===== src/rtl/verificador_senha_pkg.sv =====
// rtl/verificador_senha_pkg.sv - shared types and nibble codes for the password checker
package verificador_senha_pkg;

  localparam int N_NIB = 20;

  // Nibble 0 is the most recently typed digit.
  typedef logic [N_NIB-1:0][3:0] senhaPac_t;

  localparam logic [3:0] NIB_VAZIO   = 4'hF;
  localparam logic [3:0] NIB_TIMEOUT = 4'hE;
  localparam logic [3:0] NIB_CFG     = 4'hB;

  typedef enum logic [1:0] {
    IDLE   = 2'd0,
    CHECK  = 2'd1,
    ABERTO = 2'd2,
    BLOQ   = 2'd3
  } verif_estado_t;

  function automatic logic todos_iguais(input senhaPac_t v, input logic [3:0] nib);
    return (v == {N_NIB{nib}});
  endfunction

endpackage


===== src/rtl/verificador_senha_comparador.sv =====
// rtl/verificador_senha_comparador.sv - length/format check and slot match of a latched entry
module senha_comparador
  import verificador_senha_pkg::*;
#(
  parameter int N_SENHAS = 4,
  parameter int MIN_DIG  = 4,
  parameter int MAX_DIG  = 12
) (
  input  senhaPac_t                i_valor,
  input  senhaPac_t [N_SENHAS-1:0] i_senhas,
  input  logic      [N_SENHAS-1:0] i_ativas,
  output logic                     o_match,
  output logic                     o_malformado
);

  localparam logic [4:0] L_MIN = 5'(MIN_DIG);
  localparam logic [4:0] L_MAX = 5'(MAX_DIG);

  logic [4:0] w_len;
  logic       w_fim;
  logic       w_lixo;
  logic       w_igual;

  // Length is the first F position; any digit after it makes the entry malformed.
  always_comb begin
    w_len  = 5'(N_NIB);
    w_fim  = 1'b0;
    w_lixo = 1'b0;
    for (int i = 0; i < N_NIB; i++) begin
      if (i_valor[i] == NIB_VAZIO) begin
        if (!w_fim) w_len = 5'(i);
        w_fim = 1'b1;
      end else if (w_fim) begin
        w_lixo = 1'b1;
      end
    end
  end

  always_comb begin
    w_igual = 1'b0;
    for (int s = 0; s < N_SENHAS; s++) begin
      if (i_ativas[s] && (i_senhas[s] == i_valor)) w_igual = 1'b1;
    end
  end

  assign o_malformado = w_lixo | (w_len < L_MIN) | (w_len > L_MAX);
  assign o_match      = w_igual & ~o_malformado;

endmodule


===== src/rtl/verificador_senha.sv =====
// rtl/verificador_senha.sv - password checker FSM with open window, failure count and lockout
module verificador_senha
  import verificador_senha_pkg::*;
#(
  parameter int N_SENHAS = 4,
  parameter int MIN_DIG  = 4,
  parameter int MAX_DIG  = 12,
  parameter int MAX_TENT = 3,
  parameter int T_ABERTO = 5000,
  parameter int T_BLOQ   = 30000
) (
  input  logic                              clk,
  input  logic                              rst,
  input  logic                              enable,
  input  senhaPac_t                         digitos_value,
  input  logic                              digitos_valid,
  input  senhaPac_t [N_SENHAS-1:0]          senhas,
  input  logic      [N_SENHAS-1:0]          senhas_ativas,
  output logic                              tranca_aberta,
  output logic                              bloqueado,
  output logic                              bip,
  output logic                              setup_req,
  output logic [$clog2(MAX_TENT+1)-1:0]     tentativas
);

  localparam int T_MAX = (T_BLOQ > T_ABERTO) ? T_BLOQ : T_ABERTO;
  localparam int TW    = $clog2(T_MAX + 1);
  localparam int CW    = $clog2(MAX_TENT + 1);
  localparam logic [CW-1:0] TENT_MAX = CW'(MAX_TENT);

  verif_estado_t r_estado;
  verif_estado_t w_prox;
  logic [TW-1:0] r_timer;
  senhaPac_t     r_latch;
  logic [CW-1:0] r_tent;
  logic          r_bip;
  logic          r_setup;

  logic          w_match;
  logic          w_malformado;
  logic          w_eh_cfg;
  logic          w_especial;
  logic [CW-1:0] w_tent_inc;

  senha_comparador #(
    .N_SENHAS (N_SENHAS),
    .MIN_DIG  (MIN_DIG),
    .MAX_DIG  (MAX_DIG)
  ) u_comp (
    .i_valor      (r_latch),
    .i_senhas     (senhas),
    .i_ativas     (senhas_ativas),
    .o_match      (w_match),
    .o_malformado (w_malformado)
  );

  assign w_eh_cfg   = todos_iguais(digitos_value, NIB_CFG);
  assign w_especial = w_eh_cfg | todos_iguais(digitos_value, NIB_TIMEOUT)
                    | todos_iguais(digitos_value, NIB_VAZIO);
  assign w_tent_inc = (r_tent == TENT_MAX) ? TENT_MAX : r_tent + CW'(1);

  always_ff @(posedge clk) begin
    if (rst || !enable) r_estado <= IDLE;
    else                r_estado <= w_prox;
  end

  always_comb begin
    w_prox = r_estado;
    case (r_estado)
      IDLE:    if (digitos_valid && !w_especial) w_prox = CHECK;
      CHECK:   if (w_match) w_prox = ABERTO;
               else if (w_tent_inc == TENT_MAX) w_prox = BLOQ;
               else w_prox = IDLE;
      ABERTO:  if (r_timer == '0) w_prox = IDLE;
      BLOQ:    if (r_timer == '0) w_prox = IDLE;
      default: w_prox = IDLE;
    endcase
  end

  // The failure count survives a lockout so the next miss relocks at once.
  always_ff @(posedge clk) begin
    if (rst || !enable) begin
      r_timer <= '0;
      r_latch <= {N_NIB{NIB_VAZIO}};
      r_tent  <= '0;
      r_bip   <= 1'b0;
      r_setup <= 1'b0;
    end else begin
      r_bip   <= 1'b0;
      r_setup <= 1'b0;
      case (r_estado)
        IDLE: begin
          if (digitos_valid && w_eh_cfg) r_setup <= 1'b1;
          if (digitos_valid && !w_especial) r_latch <= digitos_value;
        end
        CHECK: begin
          if (w_match) begin
            r_tent  <= '0;
            r_timer <= TW'(T_ABERTO - 1);
          end else begin
            r_bip  <= 1'b1;
            r_tent <= w_tent_inc;
            if (w_tent_inc == TENT_MAX) r_timer <= TW'(T_BLOQ - 1);
          end
        end
        ABERTO: begin
          if (digitos_valid && w_eh_cfg) r_setup <= 1'b1;
          if (r_timer != '0) r_timer <= r_timer - 1'b1;
        end
        BLOQ: begin
          if (r_timer != '0) r_timer <= r_timer - 1'b1;
        end
        default: ;
      endcase
    end
  end

  always_comb begin
    tranca_aberta = (r_estado == ABERTO);
    bloqueado     = (r_estado == BLOQ);
    bip           = r_bip;
    setup_req     = r_setup;
    tentativas    = r_tent;
  end

endmodule


===== config.mk =====
export PLATFORM = asap7
export DESIGN_NAME = verificador_senha
export DESIGN_NICKNAME = d
export VERILOG_FILES = /design/src/rtl/verificador_senha_pkg.sv /design/src/rtl/verificador_senha_comparador.sv /design/src/rtl/verificador_senha.sv
export SDC_FILE = /design/constraint.sdc
export NUM_CORES = 1
export LEC_CHECK = 0
export ABC_AREA = 1
export BUFFER_PORTS_ARGS = -buffer_cell BUFx4_ASAP7_75t_R
export CAP_MARGIN = 20
export CORE_ASPECT_RATIO = 0.6
export CORE_MARGIN = 2
export CORE_UTILIZATION = 35
export CORNER = WC
export DETAILED_ROUTE_END_ITERATION = 8
export PLACE_DENSITY = 0.7
export SYNTH_ARGS = -nofsm -noshare
export SYNTH_HDL_FRONTEND = slang
export SYNTH_SLANG_ARGS = --single-unit

===== constraint.sdc =====
# times in ps, capacitances in fF
create_clock -name clk -period 1226 [get_ports clk]
set_input_delay 367.8 -clock clk [delete_from_list [all_inputs] [get_ports clk]]
set_output_delay 367.8 -clock clk [all_outputs]
set_load 0.5 [all_outputs]

==> flow_metrics.env, run 1 <==
export IMPL_status="complete, no violations"
export IMPL_vias=17780
export IMPL_final_cell_count_no_fill=2306
export IMPL_finalPower_w=0.000268
export IMPL_cp_end_kind="register"
export IMPL_ctsResizeCount=0
export IMPL_grt_pass1_wl_microns=11600
export IMPL_synth_ff_type="DFFHQNx1"
export IMPL_cts_setup_buffers=0
export IMPL_die_w_microns=34.4
export IMPL_postSynthAreaPerCell_sq_um=0.108
export IMPL_n_antenna_cell=0
export IMPL_worstSetupPathType="in2reg"
export IMPL_cts_buffers_inserted=9
export IMPL_cp_cell_sequence="BUFx4 > AND4x1 > AND2x2 > INVx1 > OR3x1 > NOR2x1 > AND2x2 > AOI21x1 > NAND3x1 > INVx4 > BUFx3 > AOI21x1 > OAI21x1"
export IMPL_synth_xor_area_share_pct=5.37
export IMPL_ys_seq_area_share_pct=15.2
export IMPL_syn_inst=1802
export IMPL_drt_wl_total_microns=8740
export IMPL_cpPeakStageDelay_ps=120
export IMPL_post_place_ws_ps=240
export IMPL_finalNetCount=2544
export IMPL_cts_tree="built"
export IMPL_worst_pin_slew_ps=290
export IMPL_relSlewSlack_pct=9.33
export IMPL_drt_pass1_iter_count=4
export IMPL_synth_cell_type_count=32
export IMPL_critPathRequiredTime_ps=1293
export IMPL_cts_root_buf="BUFx8"
export IMPL_htree_levels=3
export IMPL_fin_crit_sh_pct=75.2
export IMPL_worstSetupEndpoint="r_latch[74]"
export IMPL_placedCellCount=2291
export IMPL_ys_ff_latch=101
export IMPL_crit_start="digitos_value[63]"
export IMPL_async_flop_share_pct=0
export IMPL_dr_wl_m4_microns=1550
export IMPL_grt_total_usage_pct=13.1
export IMPL_max_cap_viol_count=0
export IMPL_synthSimpleGateAreaFrac_pct=45.9
export IMPL_gp_congestion=0.644
export IMPL_crit_path_max_fanout=52
export IMPL_drive_gt1_share_pct=30.1
export IMPL_r2r_end="r_timer[14]"
export IMPL_coreArea_sq_um=541
export IMPL_rows=66
export IMPL_syn_area_sq_um=194
export IMPL_wl_m2_microns=2990
export IMPL_rr_startpoint="r_latch[18]"
export IMPL_hpwl_microns=7360
export IMPL_ioPinCount=414
export IMPL_hold_path_class="reg2reg"
export IMPL_finalCriticalPeriod_ps=922
export IMPL_finalSetupViolations=0
export IMPL_layout_commonest_cell="NOR2x1"
export IMPL_finalHoldViolations=0
export IMPL_ys_warn_count=1
export IMPL_crit_arrival_ps=989
export IMPL_clk_path_buf_depth=2
export IMPL_die_height_microns=22.2
export IMPL_rsz0062_at_grt="no"
export IMPL_area_delta_synth_final_pct=21.4
export IMPL_vias_per_cell=7.71
export IMPL_tns_ps=0
export IMPL_cts_sinks=101
export IMPL_synth_nets=2210
export IMPL_fin_ws_ps=304
export IMPL_grt_max_degree=53
export IMPL_route_m3_wl_microns=3390
export IMPL_overflow=0
export IMPL_synth_comb_area_leader="simple AND/OR/NAND/NOR gates"
export IMPL_slew_violations=0
export IMPL_max_freq_mhz=1080
export IMPL_drc=0
export IMPL_clock_skew_ps=5.92
export IMPL_power_density_nw_per_um2=1140
export IMPL_synth_fa_ha_area_share_pct=0
export IMPL_startpoint_type="input port"
export IMPL_synth_compound_area_share_pct=24.0
export IMPL_r2r_setup_slack_ps=410
export IMPL_ir_worst_vdd_mv=0.609
export IMPL_drt_iter0_drc=388
export IMPL_antenna_left=0
export IMPL_cpMaxStageDelayCell="INVx4"
export IMPL_most_common_layout_cells="456 x NOR2x1, 413 x BUFx4, 266 x NAND2x1"
export IMPL_wl_per_cell_microns=3.79
export IMPL_clk_latency_ps=82
export IMPL_die_area_sq_um=765
export IMPL_grt_pass1_vias=16233
export IMPL_hold_buffers=0
export IMPL_cts_clk_slew_worst_paths_ps=30
export IMPL_reg2reg_depth=13
export IMPL_initial_utilization_pct=35.9
export IMPL_p_leak_nw=2650
export IMPL_io_buffers=413
==> how the worst min path moves through the flow <==
stage	cells past startpoint	from	end	slack, ps
6_report	1	r_latch[63]	r_latch[63]	76
3_3_place_gp	1	r_latch[72]	r_latch[72]	75
5_1_grt	1	r_latch[63]	r_latch[63]	81
3_5_place_dp	1	r_latch[63]	r_latch[63]	76
4_1_cts	1	r_latch[63]	r_latch[63]	76
2_1_floorplan	1	r_timer[0]	r_timer[0]	90
==> cell families after synthesis <==
kind of cell	after synthesis
DFF	101
and+or+nand+nor	958
xor gates and xnor gates	65
buffers and inverters	302
AOI/OAI and AO/OA	376
==> stage by stage <==
stage | instance area (sq um) | utilization [%] | hold slack, ps
CTS | 236 | 43.6 | 76.5
detailed placement | 233 | 43.1 | 76.3
global route | 236 | 43.6 | 80.6
floorplan | 194 | - | 90.4
global placement | 233 | 43.1 | 75.1
finish | 236 | 43.6 | 76.1
==> cell type report <==
cell class | instances | area, sq um
multi-input combinational | 1399 | 146
clock buffer | 12 | 2.33
inverter | 188 | 8.40
tap | 166 | 4.84
sequential | 101 | 29.5
clock inverter | 3 | 0.292
timing repair buffer | 437 | 44.1
fill | 2815 | 305
==> critical path: cells and delay by family <==
| kind | cells | cell delay, ps |
|---|---|---|
| simple gates | 6 | 260 |
| compound gates | 3 | 80 |
| buf+inv | 4 | 261 |
==> routing by layer <==
metal | vias up | track usage, %
M7 | - | 0
M6 | 2 | 0.278
M5 | 20 | 6.77
M4 | 417 | 9.08
M3 | 1669 | 21.7
M2 | 9199 | 27.6
M1 | 6473 | -
==> registers in the layout, summed over array words and instances (netlist names) <==
name	flops
bip	1
setup_req	1
r_timer	15
r_estado	2
r_latch	80
tentativas	2
==> cell usage after synthesis, types with 25 or more instances <==
library cell | number | area [sq um]
AND2x2 | 89 | 7.79
AND4x1 | 37 | 3.78
AOI21x1 | 101 | 11.8
AOI22x1 | 74 | 10.8
BUFx2 | 30 | 2.19
BUFx3 | 71 | 6.21
DFFHQNx1 | 101 | 29.5
INVx1 | 183 | 8.00
NAND2x1 | 266 | 23.3
NAND3x1 | 29 | 4.65
NOR2x1 | 456 | 39.9
OAI21x1 | 130 | 15.2
OAI22x1 | 41 | 5.98
OR4x1 | 28 | 2.86
XNOR2x2 | 25 | 4.01
XOR2x2 | 40 | 6.42
==> where the power goes <==
group | internal [W] | switching, W | leakage [nW]
Clock | 0.0000310 | 0.0000279 | 50.7
Combinational | 0.0000568 | 0.0000561 | 2270
Sequential | 0.0000801 | 0.0000138 | 320
Total | 0.000168 | 0.0000978 | 2650
No activity file was read; power rests on OpenSTA's default activity.
==> inputs of run 2 (changes only) <==
- clock period: 1226 -> 910 ps (I/O delays scaled with it)
==> run 2 against run 1 <==
Clock skew up 0.097 ps. Cell count down 0.13%. Combinational power up 32%. Hold slack better by 18 ps. Total power up 38%. Clock-buffer cell count up 2. Via count up 1.9%. Flip-flop and latch count unchanged. First-iteration DRC count down 26%. Die area unchanged. Register-to-register slack worse by 250 ps. Largest cell class unchanged.
==> flow_metrics.env, run 2 (synthesis gave the netlist of run 1 again) <==
export IMPL_status="complete, no violations"
export IMPL_crit_path_max_fanout=10
export IMPL_worstSetupPathType="in2reg"
export IMPL_slew_violations=0
export IMPL_hold_slack_ps=93.8
export IMPL_r2r_setup_slack_ps=157
export IMPL_path_delay_family="simple AND/OR/NAND/NOR gates"
export IMPL_post_place_ws_ps=85.1
export IMPL_die_area_sq_um=765
export IMPL_largest_register_ffs=80
export IMPL_n_antenna_cell=0
export IMPL_cp_end_kind="register"
export IMPL_wl_per_cell_microns=3.80
export IMPL_route_m3_wl_microns=3260
export IMPL_hold_buffers=0
export IMPL_coreArea_sq_um=541
export IMPL_finalCriticalPeriod_ps=753
export IMPL_hold_path_class="reg2reg"
export IMPL_drc=0
export IMPL_power_density_nw_per_um2=1570
export IMPL_cp_cell_sequence="BUFx4 > NOR2x1 > NOR2x1 > NAND2x1 > NOR2x1 > NAND2x1 > NOR2x1 > NAND2x1 > NOR2x1 > NAND2x1 > NAND2x1 > OAI21x1 > AOI21x1 > NOR2x2 > NOR2x2 > NOR2x2"
export IMPL_relSlewSlack_pct=10.8
export IMPL_drt_iter0_drc=288
export IMPL_fin_ws_ps=157
export IMPL_max_freq_mhz=1330
export IMPL_finalHoldViolations=0
export IMPL_wl_m2_microns=3020
export IMPL_placedCellCount=2287
export IMPL_vias=18122
export IMPL_reg_top3="r_latch x80, r_timer x15"
export IMPL_drt_wl_total_microns=8760
export IMPL_worst_pin_slew_ps=285
export IMPL_clock_skew_ps=6.02
export IMPL_gp_congestion=0.647
export IMPL_grt_max_degree=52
export IMPL_cts_root_buf="BUFx8"
export IMPL_r2r_end="r_timer[14]"
export IMPL_p_leak_nw=2650
export IMPL_initial_utilization_pct=35.9
export IMPL_critPathRequiredTime_ps=968
export IMPL_ir_worst_vdd_mv=0.946
export IMPL_startpoint_type="input port"
export IMPL_cpMaxStageDelayCell="AOI21x1"
export IMPL_rr_startpoint="r_latch[26]"
export IMPL_reg2reg_depth=14
export IMPL_cpPeakStageDelay_ps=78
export IMPL_die_w_microns=34.4
export IMPL_cts_clk_slew_worst_paths_ps=28
export IMPL_crit_arrival_ps=811
export IMPL_hpwl_microns=7410
export IMPL_grt_pass1_wl_microns=11600
export IMPL_rows=66
export IMPL_holdPathStages=1
export IMPL_most_common_layout_cells="456 x NOR2x1, 413 x BUFx4, 266 x NAND2x1"
export IMPL_grt_total_usage_pct=13.1
export IMPL_ctsResizeCount=0
export IMPL_crit_buf_inv=1
export IMPL_top_register="r_latch"
export IMPL_cts_tree="built"
export IMPL_drive_gt1_share_pct=30.0
export IMPL_cts_setup_buffers=0
export IMPL_antenna_left=0
export IMPL_io_buffers=413
export IMPL_finalNetCount=2540
export IMPL_cts_sinks=101
export IMPL_die_height_microns=22.2
export IMPL_dr_wl_m4_microns=1600
export IMPL_fin_crit_sh_pct=82.8
export IMPL_final_cell_count_no_fill=2303
export IMPL_ioPinCount=414
export IMPL_max_cap_viol_count=0
export IMPL_min_delay_start="r_timer[0]"
export IMPL_holdPathEnd="r_timer[0]"
export IMPL_finalSetupViolations=0
export IMPL_grt_pass1_vias=16355
export IMPL_fin_util_pct=43.6
export IMPL_layout_commonest_cell="NOR2x1"
export IMPL_clk_path_buf_depth=2
export IMPL_vias_per_cell=7.87
export IMPL_cts_buffers_inserted=9
export IMPL_htree_levels=3
export IMPL_overflow=0
export IMPL_area_delta_synth_final_pct=21.5
export IMPL_tns_ps=0
export IMPL_drt_pass1_iter_count=4
export IMPL_rsz0062_at_grt="no"
export IMPL_clk_latency_ps=81
## run 2: worst max path at each step
stage                            from           to  slack, ps  cells past startpoint
global route              r_latch[18]  r_timer[14]        144                     13
detailed placement         senhas[84]  r_timer[14]         85                     16
global placement           senhas[84]  r_timer[14]         94                     16
floorplan           digitos_value[72]  r_latch[16]        208                     11
CTS                        senhas[84]  r_timer[14]        171                     16
finish                     senhas[11]  r_timer[14]        157                     16
## run 2: routing by layer
| metal | share of wire [%] | GRT usage, % |
|---|---|---|
| M7 | 0 | 0 |
| M6 | 0.023 | 0 |
| M5 | 10 | 7.71 |
| M4 | 18 | 9.62 |
| M3 | 37 | 20.8 |
| M2 | 34 | 27.5 |
## run 2: worst reg2reg max path, delay by kind of cell (launching register included)
| kind | cells | stage delay [ps] |
|---|---|---|
| simple gates | 9 | 262 |
| compound gates | 3 | 164 |
| buf+inv | 2 | 128 |
| flops | 1 | 179 |
## run 2: final cells by class
class | count | area, sq um
Inverter | 188 | 8.40
Clock buffer | 14 | 2.84
Multi-Input combinational cell | 1399 | 146
Clock inverter | 2 | 0.190
Fill cell | 2859 | 305
Sequential cell | 101 | 29.5
Timing Repair Buffer | 433 | 43.9
Tap cell | 166 | 4.84
## run 2: stage by stage
step / total power (W) / area [sq um]
after detailed placement: 0.000282 / 233
after floorplan: 0.000218 / 194
after global routing: 0.000377 / 236
final: 0.000370 / 236
after CTS: 0.000367 / 236
after global placement: 0.000281 / 233
## run 2: report_power, final
group	leakage (nW)	internal, W	switching [W]
Clock	59.8	0.0000506	0.0000371
Sequential	320	0.000108	0.0000212
Combinational	2270	0.0000767	0.0000735
Total	2650	0.000235	0.000132
==> inputs of run 3 (changes only) <==
- ABC_AREA: 1 -> 0
- PLACE_DENSITY: 0.7 -> 0.73
- clock period: 910 -> 772 ps (I/O delays scaled with it)
==> run 3 against run 2 <==
Via count shrank 19%. Clock power shrank 0.9%. Combinational power shrank 13%. Synthesized cell count shrank 37%. Die area shrank 25%. Cell count shrank 26%. Sequential power grew 5%. Critical endpoint is now tentativas[1]. Area after synthesis shrank 29%.
==> flow_metrics.env, run 3 <==
export IMPL_p_leak_nw=2310
export IMPL_finalCriticalPeriod_ps=744
export IMPL_grt_total_usage_pct=14.0
export IMPL_cp_end_kind="register"
export IMPL_yosys_area_top_type="DFFHQNx1"
export IMPL_holdPathEnd="r_timer[6]"
export IMPL_seq_area_sq_um=29.5
export IMPL_dr_wl_m4_microns=1410
export IMPL_drive_gt1_share_pct=50.9
export IMPL_rr_startpoint="r_latch[7]"
export IMPL_overflow=0
export IMPL_worst_pin_slew_ps=206
export IMPL_max_freq_mhz=1340
export IMPL_finalNetCount=1976
export IMPL_max_cap_viol_count=0
export IMPL_ys_top_cells_by_area="DFFHQNx1 21%, XNOR2x2 14%, AO21x1 8.8%"
export IMPL_n_antenna_cell=0
export IMPL_wl_per_cell_microns=4.15
export IMPL_die_height_microns=19.4
export IMPL_syn_inst=1132
export IMPL_synth_nets=1540
export IMPL_ioPinCount=414
export IMPL_drt_pass1_iter_count=4
export IMPL_power_density_nw_per_um2=1880
export IMPL_cts_clk_slew_worst_paths_ps=31
export IMPL_crit_arrival_ps=818
export IMPL_n_fill_cell=2021
export IMPL_r2r_end="tentativas[1]"
export IMPL_grt_max_degree=54
export IMPL_intPower_w=0.000250
export IMPL_async_flop_share_pct=0
export IMPL_synth_ff_type="DFFHQNx1"
export IMPL_drt_wl_total_microns=7120
export IMPL_synth_cell_type_count=38
export IMPL_hold_slack_ps=94.7
export IMPL_synth_most_common_cell="AO21x1"
export IMPL_wl_m2_microns=2270
export IMPL_rsz0062_at_grt="no"
export IMPL_p_switching_w=0.000102
export IMPL_htree_levels=3
export IMPL_cts_tree="built"
export IMPL_finalSetupViolations=0
export IMPL_hpwl_microns=6170
export IMPL_grt_pass1_vias=13127
export IMPL_ys_ff_latch=101
export IMPL_fin_crit_sh_pct=96.3
export IMPL_clk_path_buf_depth=2
export IMPL_pwr_share_seq_pct=38.1
export IMPL_pwr_share_clk_pct=24.5
export IMPL_most_common_layout_cells="413 x BUFx4, 140 x AO21x1, 123 x XNOR2x2"
export IMPL_holdPathStages=1
export IMPL_die_w_microns=29.7
export IMPL_area_delta_synth_final_pct=35.6
export IMPL_critPathRequiredTime_ps=846
export IMPL_cts_setup_buffers=0
export IMPL_synth_top_cells_by_count="140 x AO21x1, 123 x XNOR2x2, 101 x DFFHQNx1, 95 x OR4x1, 87 x NAND2x1"
export IMPL_cts_root_buf="BUFx8"
export IMPL_min_delay_start="r_timer[6]"
export IMPL_netSwitchingFraction_pct=28.8
export IMPL_antenna_left=0
export IMPL_clk_latency_ps=81
export IMPL_synth_top_area_share_pct=21.2
export IMPL_ir_worst_vdd_mv=1.13
export IMPL_startpoint_type="input port"
export IMPL_reg2reg_depth=11
export IMPL_top_register="r_latch"
export IMPL_slew_violations=0
export IMPL_clock_skew_ps=6.33
export IMPL_reg_top3="r_latch x80, r_timer x15"
export IMPL_hold_buffers=0
export IMPL_vias_per_cell=8.52
export IMPL_ys_seq_area_share_pct=21.2
export IMPL_die_area_sq_um=577
export IMPL_multi_input_area_sq_um=98.4
export IMPL_layout_commonest_cell="BUFx4"
export IMPL_io_buffers=413
export IMPL_initial_utilization_pct=35.8
export IMPL_relSlewSlack_pct=35.5
export IMPL_status="complete, no violations"
export IMPL_r2r_setup_slack_ps=38
export IMPL_cts_buffers_inserted=9
export IMPL_ctsResizeCount=0
export IMPL_crit_path_max_fanout=5
export IMPL_ys_warn_count=1
export IMPL_postSynthAreaPerCell_sq_um=0.123
export IMPL_largest_register_ffs=80
export IMPL_syn_area_sq_um=139
export IMPL_rows=56
export IMPL_gp_congestion=0.680
export IMPL_worstSetupPathType="in2reg"
export IMPL_p_comb_share_pct=37.4
export IMPL_drt_iter0_drc=372
export IMPL_finalHoldViolations=0
export IMPL_vias=14604
export IMPL_coreArea_sq_um=388
export IMPL_fin_util_pct=48.5
export IMPL_hold_path_class="reg2reg"
export IMPL_cts_sinks=101
export IMPL_grt_pass1_wl_microns=9410
export IMPL_route_m3_wl_microns=2570
export IMPL_drc=0
-- run 3: layer usage --
layer,vias up,share of wire [%],GRT usage (%)
M1,4954,-,-
M2,7439,32,28.8
M3,1795,36,21.7
M4,399,20,10.2
M5,17,12,9.85
M6,0,0.17,0
M7,-,0,0
-- run 3: stage by stage --
| stage | instance area, sq um | instances | power (W) | setup WS (ps) | setup TNS [ps] |
|---|---|---|---|---|---|
| after global routing | 188 | 1714 | 0.000361 | 19.4 | 0 |
| after CTS | 188 | 1714 | 0.000352 | 32.6 | 0 |
| after floorplan | 139 | 1132 | 0.000202 | 11.2 | 0 |
| after detailed placement | 186 | 1698 | 0.000269 | -54.3 | -2278 |
| after global placement | 186 | 1698 | 0.000268 | -47.8 | -1825 |
| final | 188 | 1714 | 0.000354 | 28.3 | 0 |
-- run 3: kinds of logic after synthesis --
kind of cell	share of synthesized area, %
AOI/OAI and AO/OA	24.6
xor gates and xnor gates	16.0
buffers and inverters	7.89
DFF	21.2
and+or+nand+nor	30.3
-- run 3: how the worst max path moves through the flow --
stage | end | startpoint | depth (start not counted) | slack (ps)
floorplan | r_latch[26] | digitos_value[22] | 12 | 11
global placement | r_timer[3] | senhas[136] | 11 | -48
detailed placement | r_timer[3] | senhas[98] | 11 | -54
CTS | tentativas[1] | senhas[136] | 11 | 33
global route | r_timer[10] | senhas[136] | 11 | 19
finish | tentativas[1] | senhas[98] | 11 | 28
-- run 3: area by class of cell --
cell class / instances / share of cell area [%]
clock inverters: 3 / 0.171
inverters: 47 / 1.09
well taps: 141 / 2.19
repair buffers: 532 / 27.5
clock buffers: 13 / 1.11
flip-flops and latches: 101 / 15.7
multi-input cells: 877 / 52.3
-- run 3: critical path, stage by stage --
cell     delay (ps)
BUFx4            37
AO22x1           45
OR5x1            77
OR4x1            68
OR4x1            60
OR5x1            80
AND4x2           41
OR3x2            67
BUFx2            47
NAND2x2          34
NOR2x1           27
-- run 3: power groups by stage --
stage	registers (W)	logic (W)	clock network [W]
6_report	0.000135	0.000133	0.0000869
5_1_grt	0.000135	0.000136	0.0000903
4_1_cts	0.000135	0.000131	0.0000867
3_5_place_dp	0.000139	0.000130	0
3_3_place_gp	0.000139	0.000130	0
2_1_floorplan	0.000131	0.0000706	0
